--- config.mk ---
export PLATFORM = ihp-sg13g2
export DESIGN_NAME = cla_nibble_sequencer_flat
export DESIGN_NICKNAME = d
export VERILOG_FILES = /design/src/rtl/cla_nibble_sequencer_if.sv /design/src/rtl/cla_nibble_sequencer.sv /design/src/flat_wrapper.sv
export SDC_FILE = /design/constraint.sdc
export NUM_CORES = 1
export LEC_CHECK = 0
export ABC_AREA = 1
export BUFFER_PORTS_ARGS = -buffer_cell sg13g2_buf_2
export CAP_MARGIN = 20
export CORE_ASPECT_RATIO = 2
export CORE_MARGIN = 20
export CORE_UTILIZATION = 47
export CTS_CLUSTER_DIAMETER = 200
export DETAILED_ROUTE_END_ITERATION = 6
export HOLD_SLACK_MARGIN = 0.03
export PLACE_DENSITY = 0.77
export SYNTH_ARGS = -nofsm -noshare
export SYNTH_HDL_FRONTEND = slang
export SYNTH_SLANG_ARGS = --single-unit
--- constraint.sdc ---
create_clock -name wb_clk_i -period 0.97 [get_ports wb_clk_i]
set_clock_uncertainty 0.2 [all_clocks]
set_input_delay 0.194 -clock wb_clk_i [delete_from_list [all_inputs] [get_ports wb_clk_i]]
set_output_delay 0.194 -clock wb_clk_i [all_outputs]
set_load 0.03 [all_outputs]
--- src/rtl/cla_nibble_sequencer_if.sv ---
// Handshake, operand/result and CLA-pin bundle for cla_nibble_sequencer.
// The sequencer takes the slave side; whatever drives operands, consumes
// results and hosts the 4-bit CLA takes the master side.
interface cla_nibble_sequencer_if #(
    parameter int WIDTH = 16
);
    logic             in_valid;
    logic             in_ready;
    logic [WIDTH-1:0] op_a;
    logic [WIDTH-1:0] op_b;
    logic             op_cin;
    logic             op_sub;

    logic [3:0]       cla_a;
    logic [3:0]       cla_b;
    logic             cla_cin;
    logic [3:0]       cla_s;
    logic             cla_cout;

    logic             out_valid;
    logic             out_ready;
    logic [WIDTH-1:0] sum;
    logic             carry_out;
    logic             overflow;
    logic             busy;

    modport slave (
        input  in_valid, op_a, op_b, op_cin, op_sub,
        input  cla_s, cla_cout,
        input  out_ready,
        output in_ready,
        output cla_a, cla_b, cla_cin,
        output out_valid, sum, carry_out, overflow, busy
    );

    modport master (
        output in_valid, op_a, op_b, op_cin, op_sub,
        output cla_s, cla_cout,
        output out_ready,
        input  in_ready,
        input  cla_a, cla_b, cla_cin,
        input  out_valid, sum, carry_out, overflow, busy
    );
endinterface

--- src/rtl/cla_nibble_sequencer.sv ---
// Wide add/subtract built around an external combinational 4-bit CLA.
// Operands are accepted on a valid/ready handshake, fed to the CLA one
// nibble per cycle (LSB first) with the carry chained through a register,
// and the reassembled result is offered on an output valid/ready handshake.
// WIDTH must be a multiple of 4 and at least 8.
module cla_nibble_sequencer #(
    parameter int WIDTH = 16
) (
    input  logic                    wb_clk_i,
    input  logic                    wb_rst_n,
    cla_nibble_sequencer_if.slave   bus
);
    localparam int NIB = WIDTH / 4;
    localparam int IW  = $clog2(NIB);

    typedef enum logic [1:0] {
        S_IDLE,
        S_RUN,
        S_DONE
    } state_t;

    state_t            state_q;
    logic [IW-1:0]     idx_q;
    logic              carry_q;
    logic [WIDTH-1:0]  a_q;
    logic [WIDTH-1:0]  b_q;
    logic              a_msb_q;
    logic              b_msb_q;
    logic [WIDTH-5:0]  acc_q;
    logic [WIDTH-1:0]  sum_q;
    logic              carry_out_q;
    logic              overflow_q;
    logic              in_ready_q;
    logic              out_valid_q;
    logic              busy_q;

    logic [WIDTH-1:0]  b_eff_d;
    logic [WIDTH-1:0]  sum_d;
    logic              overflow_d;

    // Effective B: inverted for subtract (A + ~B + 1).
    assign b_eff_d    = bus.op_sub ? ~bus.op_b : bus.op_b;
    // Full result as it stands once the current nibble is appended at the top.
    assign sum_d      = {bus.cla_s, acc_q};
    assign overflow_d = (a_msb_q == b_msb_q) & (bus.cla_s[3] != a_msb_q);

    // Sequencer FSM: accept, nibble-serial run through the CLA, hold result.
    // Operand registers shift right one nibble per RUN cycle so the CLA pins
    // come straight from the low nibble and fall to zero once the last nibble
    // is consumed; the operand sign bits are kept aside for overflow.
    always_ff @(posedge wb_clk_i or negedge wb_rst_n) begin
        if (!wb_rst_n) begin
            state_q     <= S_IDLE;
            idx_q       <= '0;
            carry_q     <= 1'b0;
            a_q         <= '0;
            b_q         <= '0;
            a_msb_q     <= 1'b0;
            b_msb_q     <= 1'b0;
            acc_q       <= '0;
            sum_q       <= '0;
            carry_out_q <= 1'b0;
            overflow_q  <= 1'b0;
            in_ready_q  <= 1'b1;
            out_valid_q <= 1'b0;
            busy_q      <= 1'b0;
        end else begin
            case (state_q)
                S_IDLE: begin
                    if (bus.in_valid) begin
                        a_q        <= bus.op_a;
                        b_q        <= b_eff_d;
                        a_msb_q    <= bus.op_a[WIDTH-1];
                        b_msb_q    <= b_eff_d[WIDTH-1];
                        carry_q    <= bus.op_sub ? 1'b1 : bus.op_cin;
                        idx_q      <= '0;
                        state_q    <= S_RUN;
                        in_ready_q <= 1'b0;
                        busy_q     <= 1'b1;
                    end
                end
                S_RUN: begin
                    a_q   <= a_q >> 4;
                    b_q   <= b_q >> 4;
                    acc_q <= sum_d[WIDTH-1:4];
                    if (idx_q == IW'(NIB - 1)) begin
                        idx_q       <= '0;
                        carry_q     <= 1'b0;
                        sum_q       <= sum_d;
                        carry_out_q <= bus.cla_cout;
                        overflow_q  <= overflow_d;
                        out_valid_q <= 1'b1;
                        state_q     <= S_DONE;
                    end else begin
                        idx_q   <= idx_q + 1'b1;
                        carry_q <= bus.cla_cout;
                    end
                end
                S_DONE: begin
                    if (bus.out_ready) begin
                        out_valid_q <= 1'b0;
                        busy_q      <= 1'b0;
                        in_ready_q  <= 1'b1;
                        state_q     <= S_IDLE;
                    end
                end
                default: begin
                    state_q <= S_IDLE;
                end
            endcase
        end
    end

    assign bus.in_ready  = in_ready_q;
    assign bus.cla_a     = a_q[3:0];
    assign bus.cla_b     = b_q[3:0];
    assign bus.cla_cin   = carry_q;
    assign bus.out_valid = out_valid_q;
    assign bus.sum       = sum_q;
    assign bus.carry_out = carry_out_q;
    assign bus.overflow  = overflow_q;
    assign bus.busy      = busy_q;
endmodule

--- src/flat_wrapper.sv ---
// flat-port wrapper written by rule: the top's interface ports become plain ports
module cla_nibble_sequencer_flat 
#(
    parameter int WIDTH = 16
)
  (wb_clk_i, wb_rst_n, bus_in_valid, bus_op_a, bus_op_b, bus_op_cin, bus_op_sub, bus_cla_s, bus_cla_cout, bus_out_ready, bus_in_ready, bus_cla_a, bus_cla_b, bus_cla_cin, bus_out_valid, bus_sum, bus_carry_out, bus_overflow, bus_busy);
  cla_nibble_sequencer_if #(.WIDTH(WIDTH)) bus_i ();
  input  logic wb_clk_i;
  input  logic wb_rst_n;
  input wire logic [$bits(bus_i.in_valid)-1:0] bus_in_valid;
  input wire logic [$bits(bus_i.op_a)-1:0] bus_op_a;
  input wire logic [$bits(bus_i.op_b)-1:0] bus_op_b;
  input wire logic [$bits(bus_i.op_cin)-1:0] bus_op_cin;
  input wire logic [$bits(bus_i.op_sub)-1:0] bus_op_sub;
  input wire logic [$bits(bus_i.cla_s)-1:0] bus_cla_s;
  input wire logic [$bits(bus_i.cla_cout)-1:0] bus_cla_cout;
  input wire logic [$bits(bus_i.out_ready)-1:0] bus_out_ready;
  output wire logic [$bits(bus_i.in_ready)-1:0] bus_in_ready;
  output wire logic [$bits(bus_i.cla_a)-1:0] bus_cla_a;
  output wire logic [$bits(bus_i.cla_b)-1:0] bus_cla_b;
  output wire logic [$bits(bus_i.cla_cin)-1:0] bus_cla_cin;
  output wire logic [$bits(bus_i.out_valid)-1:0] bus_out_valid;
  output wire logic [$bits(bus_i.sum)-1:0] bus_sum;
  output wire logic [$bits(bus_i.carry_out)-1:0] bus_carry_out;
  output wire logic [$bits(bus_i.overflow)-1:0] bus_overflow;
  output wire logic [$bits(bus_i.busy)-1:0] bus_busy;
  assign bus_i.in_valid = bus_in_valid;
  assign bus_i.op_a = bus_op_a;
  assign bus_i.op_b = bus_op_b;
  assign bus_i.op_cin = bus_op_cin;
  assign bus_i.op_sub = bus_op_sub;
  assign bus_i.cla_s = bus_cla_s;
  assign bus_i.cla_cout = bus_cla_cout;
  assign bus_i.out_ready = bus_out_ready;
  assign bus_in_ready = bus_i.in_ready;
  assign bus_cla_a = bus_i.cla_a;
  assign bus_cla_b = bus_i.cla_b;
  assign bus_cla_cin = bus_i.cla_cin;
  assign bus_out_valid = bus_i.out_valid;
  assign bus_sum = bus_i.sum;
  assign bus_carry_out = bus_i.carry_out;
  assign bus_overflow = bus_i.overflow;
  assign bus_busy = bus_i.busy;
  cla_nibble_sequencer #(.WIDTH(WIDTH)) u_core (.wb_clk_i(wb_clk_i), .wb_rst_n(wb_rst_n), .bus(bus_i));
endmodule
After elaboration in Yosys (flattened, before gate mapping)
Index checks and enable logic that the tools add are counted.

Register bits after elaboration: 72. Latch bits: 0. Bits in writable memories: 0. Memory bits (read-only): 0. Input port bits: 43. Output and inout bits: 30. Memories: 0.

Add/sub/neg operators: 1. Multiply operators: 0. Divide/modulo/power cells: 0. Magnitude comparators: 0. Eq/ne operators: 8. Shift operators: 0. Mux-type cells: 24. Bitwise gates (word level): 2. Reduce and logical (&&, ||, !) cells: 10.

Operators by type and width (count): 16-bit case mux with 2 select lines (2); 16-bit 2-to-1 mux (3); 16-bit NOT (1); 2-bit 2-to-1 mux (5); 3-bit AND reduction (3); 1-bit 2-to-1 mux (8); 1-bit case mux with 2 select lines (4); 2-bit case mux with 3 select lines (1); 2-bit AND reduction (3); 2-bit nonzero test (3); 2-bit == test (second input constant) (2); 2-bit inequality test (second input constant) (2); 2-bit case mux with 2 select lines (1); 2-bit by 1-bit adder with 2-bit output (second input constant) (1); 2-bit by 1-bit == test with 1-bit output (second input constant) (1); 2-bit logical NOT (1); 2-bit by 1-bit inequality test with 1-bit output (second input constant) (1); 1-bit bitwise AND (1); 1-bit == test (1); 1-bit inequality test (1).

Depth between registers and ports, before layout
Gate-level depths: netlist of the first run.

Depth in word-level cells: 4. Mapped depth: 7. Gate-level depth less buffers: 6.

Worst setup path before layout of the first run
OpenSTA, ideal clock, no wires.

Path kind: input -> register. From: input port bus_op_sub. To: register u_core.b_q[15]. Setup time: 0.128 ns. Data arrival time: 0.717 ns. Required time: 0.642 ns. Path slack: -0.075 ns. Stages on the path: 5. Cell sequence: buf_2 buf_2 xor2_1 nand2_1 o21ai_1.

Word-level cells in the longest chain between the ends: 3.

Ends and longest elaborated chain: from (decl) (line flat_wrapper.sv:14) `input wire logic [$bits(bus_i.op_sub)-1:0] bus_op_sub;`; 16-bit 2-to-1 mux (line cla_nibble_sequencer.sv:42) `assign b_eff_d = bus.op_sub ? ~bus.op_b : bus.op_b;`; 16-bit 2-to-1 mux (line cla_nibble_sequencer.sv:70) `if (bus.in_valid) begin`; 16-bit case mux with 2 select lines (line cla_nibble_sequencer.sv:68) `case (state_q)`; to (signal assigned) (line cla_nibble_sequencer.sv:84) `b_q <= b_q >> 4;`; to (decl) (line cla_nibble_sequencer.sv:26) `logic [WIDTH-1:0] b_q;`.

No other way between the ends. The select of a mux whose other input is x is not followed. A chain may end at the register's enable or synchronous reset.

Worst setup path after layout of the first run
From: register u_core.state_q[0]. To: register u_core.sum_q[9], in the netlist u_core.bus.sum[9].

Word-level cells in the longest chain between the ends: 2.

Ends and longest elaborated chain: from (decl) (line cla_nibble_sequencer.sv:22) `state_t state_q;`; from (signal assigned) (line cla_nibble_sequencer.sv:53) `state_q <= S_IDLE;`; from (signal assigned) (line cla_nibble_sequencer.sv:77) `state_q <= S_RUN;`; from (signal assigned) (line cla_nibble_sequencer.sv:93) `state_q <= S_DONE;`; 2-bit by 1-bit == test with 1-bit output (line cla_nibble_sequencer.sv:68); 2-bit AND reduction (no line); to (signal assigned) (line cla_nibble_sequencer.sv:89) `sum_q <= sum_d;`; to (decl) (line cla_nibble_sequencer.sv:30) `logic [WIDTH-1:0] sum_q;`.

No other way between the ends.

==> results of run 1 <==
==> cells by family after synthesis <==
family,count (synthesis),synth area share
xor+xnor,16,0.0382
buf+inv,60,0.0660
flops,72,0.581
compound gates,47,0.0711
simple gates,193,0.244
==> layout make-up <==
class                      instances  area, µm²  area share
clock inverter                     8       43.5     0.00421
multi-input combinational        256       2370       0.229
timing repair buffer             231       3320       0.321
clock buffer                      24        800      0.0774
inverter                          34        223      0.0216
sequential                        72       3580       0.346
==> layer usage <==
metal,track usage,vias to the layer above,wire (µm)
Metal3,0.107,100,5540
Metal1,-,1725,-
Metal5,0,-,0
Metal4,0.000986,0,740
Metal2,0.279,1556,9960
==> repair_timing <==
action / CTS / global route
endpoints found under the hold margin: 58 / 0
pin swaps: 3 / 10
gates resized for setup: 129 / 50
hold buffers: 45 / 0
endpoints found under the setup margin: 91 / 101
setup buffers: 30 / 19
==> critical path, stage by stage, from the launching register on <==
cell and delay (ns):
dfrbpq_2 0.23, nand2_2 0.10, nor2_2 0.11, buf_8 0.13, buf_8 0.09, nor2_2 0.03, a21oi_1 0.09
==> metrics by stage <==
| stage | setup TNS [ns] | worst slack, ns | area [µm²] |
|---|---|---|---|
| after floorplan | -0.355 | -0.0311 | 6210 |
| after global placement | -2.16 | -0.0950 | 7370 |
| after detailed placement | -4.23 | -0.164 | 7370 |
| after CTS | -3.21 | -0.0891 | 9890 |
| after global routing | -8.91 | -0.189 | 10300 |
| final | -5.62 | -0.140 | 10300 |
==> worst max path at each step <==
stage                                       start                              to  slack, ns
floorplan           u_core.state_q[1]$_DFFE_PN0P_  u_core.bus.sum[10]$_DFFE_PN0P_      -0.03
global placement                     bus_in_valid      u_core.a_msb_q$_DFFE_PN0P_      -0.09
detailed placement                   bus_in_valid      u_core.a_msb_q$_DFFE_PN0P_      -0.16
CTS                 u_core.state_q[0]$_DFFE_PN0P_       u_core.a_q[3]$_DFFE_PN0P_      -0.09
global route        u_core.state_q[0]$_DFFE_PN0P_  u_core.bus.sum[10]$_DFFE_PN0P_      -0.19
finish              u_core.state_q[0]$_DFFE_PN0P_   u_core.bus.sum[9]$_DFFE_PN0P_      -0.14
==> cells in the mapped netlist (all sizes together) <==
cell	instances	area (µm²)
a21oi	15	142
buf	26	212
dfrbpq	72	3530
inv	34	189
nand2	134	976
nand2b	20	181
nand3	17	154
nor2	20	152
nor2b	1	9.07
nor3	1	9.07
o21ai	32	290
xnor2	15	218
xor2	1	14.5
==> registers in the layout, summed over array words and instances (netlist names), 2 cells and up <==
name	cells
u_core.state_q	2
u_core.b_q	16
u_core.acc_q	12
u_core.a_q	16
u_core.bus.sum	16
u_core.idx_q	2
==> power groups by stage <==
stage | Clock [mW] | Sequential (mW) | Combinational [mW]
after detailed placement | 0 | 6.41 | 4.35
after global routing | 3.80 | 6.73 | 7.29
after floorplan | 0 | 6.65 | 2.40
after global placement | 0 | 6.36 | 4.23
final | 3.63 | 6.65 | 6.80
after CTS | 3.65 | 6.60 | 5.91
==> flow_summary.toml, run 1 <==
[floorplanning]
core_area_um2 = 12400
tap_cells = 0
dieArea_um2 = 24200
ios = 73
die_h_um = 201
initial_utilization = 0.489
rows = 41
die_width_um = 120

[final_layout]
drive_above_1_share = 0.379
syn2layout_area_growth_pct = 70.3
postLayoutCoreUtil = 0.833
fin_nets = 655
final_cell_mix = "nand2_1 (99), buf_1 (70), buf_8 (57), buf_2 (53), dlygate4sd3_1 (45)"
diodes = 0
fin_cells = 625
n_fill_cell = 398
final_common_cell = "nand2_1"

[sta]
layout_min_cycle_time_ns = 1.11
slew_viol_final = 0
setup_viol = 77
drv_fanout = 1
worstMarginPinSlew_ns = 0.255
rsz0062_at_grt = "yes"
timing.slew.headroom = 0.898
layout_setup_ws_ns = -0.140
fin_crit_sh = 1.14
fmax_ghz = 0.901
timing.hold.ws_ns = 0.0849
final_hold_viol_count = 0

[clock_network]
insertion_delay_ns = 0.29
cts.sinks = 72
numCtsBuffers = 17
ctsRootBufferMaster = "buf_8"
path_clk_slew_ns = 0.03
cts_tree = "done"
htree_levels = 4
cts_max_path_buffers = 2

[route]
route.detailed.drc = 0
vias_per_cell = 5.41
routed-via-count = 3381
drtAntennaViolNets = 0
post_drt_wl_per_cell_um = 26.0
dr.first_iter.drc_count = 199
dr.pass1.iters = 4
drt_wl_total_um = 16200

[setup_path]
cp.arrival_ns = 1.07
reg2reg_depth = 6
timing.rr.end = "u_core.bus.sum[9]$_DFFE_PN0P_"
path_max_fanout = 8
worstSetupStartpointType = "flop"
regToRegSetupSlack_ns = -0.14
end_kind = "flop"
worstReg2RegStart = "u_core.state_q[0]$_DFFE_PN0P_"
path_class = "flop to flop"
required_ns = 0.93

[synthesis]
netlist_instances = 388
synth.yosys.warnings = 1
ys_ff_latch = 72
ys_seq_area_frac = 0.581
synth_nets = 431
synth.cell_area_um2 = 6070
syn_area_per_cell_um2 = 15.7
ys_types = 18

[power_and_ir_drop]
combPwrFrac = 0.398
p_per_area_nw_per_um2 = 1650
p_seq_frac = 0.389
intPower_mw = 12.2
irDropWorstVdd_uv = 13800
p_sw_frac = 0.286
p_total_mw = 17.1
pwr-share-clk = 0.212
power_leakage_nw = 263
p_sw_mw = 4.88

[placement]
dp_cells = 502
place_congestion = 0.529
io_buffers = 72
place_hpwl_um = 9310

[global_routing]
overflow = 0
antenna_found_initial = 0
grt_pass1_vias = 3216
grtUsageTotal = 0.0915
grt_pass1_wl_um = 23200
grt_start_max_net_pins = 17

[hold_path]
holdPathStages = 4
holdCritPathClass = "input port to flop"
min-delay-start = "bus_op_sub"
holdPathEnd = "u_core.b_q[12]$_DFFE_PN0P_"

[run_status]
violations = "max-fanout violations, negative setup slack"
status = "finished with violations"

[run]
maxCapViolCount = 0
No activity file was read; power rests on OpenSTA's default activity.
==> inputs of run 2 (changes only) <==
--- a/config.mk
+++ b/config.mk
@@ -8,5 +8,4 @@
 export ABC_AREA = 1
 export BUFFER_PORTS_ARGS = -buffer_cell sg13g2_buf_2
-export CAP_MARGIN = 20
 export CORE_ASPECT_RATIO = 2
 export CORE_MARGIN = 20
--- a/constraint.sdc
+++ b/constraint.sdc
@@ -3,3 +3,3 @@
 set_input_delay 0.194 -clock wb_clk_i [delete_from_list [all_inputs] [get_ports wb_clk_i]]
 set_output_delay 0.194 -clock wb_clk_i [all_outputs]
-set_load 0.03 [all_outputs]
+set_load 0.01 [all_outputs]
==> flow_summary.toml, run 2 (synthesized netlist as in run 1, its figures left out) <==
[sta]
rsz0062_at_grt = "yes"
drv_fanout = 1
slew_viol_final = 0
timing.slew.headroom = 0.930
fin_crit_sh = 1.16
layout_setup_ws_ns = -0.158
fmax_ghz = 0.886
layout_min_cycle_time_ns = 1.13
worstMarginPinSlew_ns = 0.175
tns_ns = -5.43
setup_viol = 72
final_hold_viol_count = 0
timing.hold.ws_ns = 0.0620

[power_and_ir_drop]
power_leakage_nw = 270
irDropWorstVdd_uv = 25700
p_per_area_nw_per_um2 = 1630

[route]
drt_wl_total_um = 16400
vias_per_cell = 5.49
drtAntennaViolNets = 0
dr.first_iter.drc_count = 281
dr.pass1.iters = 4
route.detailed.drc = 0
routed-via-count = 3423
post_drt_wl_per_cell_um = 26.3

[floorplanning]
die_width_um = 120
dieArea_um2 = 24200
core_area_um2 = 12400
tap_cells = 0
ios = 73
die_h_um = 201
rows = 41
initial_utilization = 0.489

[hold_path]
holdPathEnd = "u_core.b_q[14]$_DFFE_PN0P_"
holdPathStages = 4
holdCritPathClass = "input port to flop"
min-delay-start = "bus_op_sub"

[final_layout]
syn2layout_area_growth_pct = 67.4
final_common_cell = "nand2_1"
final_cell_mix = "nand2_1 (91), buf_1 (73), buf_2 (68), dfrbpq_1 (57), nand2_2 (43)"
fin_nets = 654
postLayoutCoreUtil = 0.819
diodes = 0
fin_area_um2 = 10200
drive_above_1_share = 0.373

[clock_network]
numCtsBuffers = 17
path_clk_slew_ns = 0.03
htree_levels = 4
cts_max_path_buffers = 2
ctsRootBufferMaster = "buf_8"
insertion_delay_ns = 0.29
cts_tree = "done"
cts.sinks = 72

[placement]
place_ws_ns = -0.158
postPlaceCellArea_um2 = 7370
place_congestion = 0.529
place_hpwl_um = 9240
io_buffers = 72

[global_routing]
antenna_found_initial = 0
grt_busiest_layer = "Metal2"
grt_pass1_vias = 3219
overflow = 0
grt_util_metal4 = 0.00335
grt_pass1_wl_um = 21700
grt_start_max_net_pins = 17
grtUsageTotal = 0.0843
grtUsagemetal3 = 0.106
use_metal2 = 0.246

[setup_path]
path_class = "flop to flop"
path_delay_family = "buffers and inverters"
crit_chain = "inv_4, buf_1, nor2_2, buf_8, buf_16, nand2_1, nand2_2, nand2_2, nand2_2"
slowest_delay_ns = 0.22
worstSetupStartpointType = "flop"
cp.arrival_ns = 1.11
end_kind = "flop"
timing.rr.end = "u_core.b_q[0]$_DFFE_PN0P_"
path_buf_inv = 4
required_ns = 0.95
worst_path_most_repeated_cell = "nand2_2"
regToRegSetupSlack_ns = -0.16
reg2reg_depth = 9
worstReg2RegStart = "u_core.state_q[0]$_DFFE_PN0P_"
crit_slowest_cell = "dfrbpq_2"
path_max_fanout = 7

[run]
maxCapViolCount = 0

[run_status]
status = "finished with violations"
violations = "max-fanout violations, negative setup slack"
==> run 2: per-stage QoR <==
stage          cells  power, mW
2_1_floorplan    388       8.65
3_3_place_gp     502       10.2
3_5_place_dp     502       10.3
4_1_cts          599       15.0
5_1_grt          624       17.3
6_report         624       16.6
==> run 2: power breakdown <==
group	total, mW	switching (mW)	internal [mW]
sequential	6.53	0.544	5.98
combinational	6.43	2.93	3.51
clock	3.62	1.05	2.57
total	16.6	4.52	12.1
==> run 2: timing repair <==
action,in CTS,in global routing
hold buffers,41,0
setup buffers,26,25
setup endpoints to repair,87,101
pin swaps,10,9
resized for setup,66,66
hold endpoints to repair,61,0
==> run 2: worst reg2reg max path, delay by kind of cell, from the launching register on <==
kind / cells / stage delay, ns
simple gates: 5 / 0.30
flops: 1 / 0.22
buf+inv: 4 / 0.31
==> run 2: how the worst max path moves through the flow <==
stage / from / end / slack (ns) / cells after the start
final: u_core.state_q[0]$_DFFE_PN0P_ / u_core.b_q[0]$_DFFE_PN0P_ / -0.16 / 9
after global routing: u_core.state_q[0]$_DFFE_PN0P_ / u_core.b_q[0]$_DFFE_PN0P_ / -0.18 / 9
after CTS: u_core.state_q[0]$_DFFE_PN0P_ / u_core.b_q[0]$_DFFE_PN0P_ / -0.09 / 8
after detailed placement: bus_in_valid / u_core.a_msb_q$_DFFE_PN0P_ / -0.16 / 6
after global placement: bus_in_valid / u_core.a_msb_q$_DFFE_PN0P_ / -0.1 / 6
after floorplan: u_core.state_q[1]$_DFFE_PN0P_ / u_core.bus.sum[10]$_DFFE_PN0P_ / -0.03 / 5
==> run 2: layout make-up <==
type                            instances  area (µm²)
Clock buffer                           24         800
Clock inverter                          8        43.5
Fill cell                             397        2250
Inverter                               34         216
Multi-Input combinational cell        256        2420
Sequential cell                        72        3550
Timing Repair Buffer                  230        3130
==> run 2: layer usage <==
metal   vias to the layer above  wire (µm)
Metal4                        0       1300
Metal5                        -          0
Metal1                     1723          -
Metal2                     1555       9630
Metal3                      145       5490
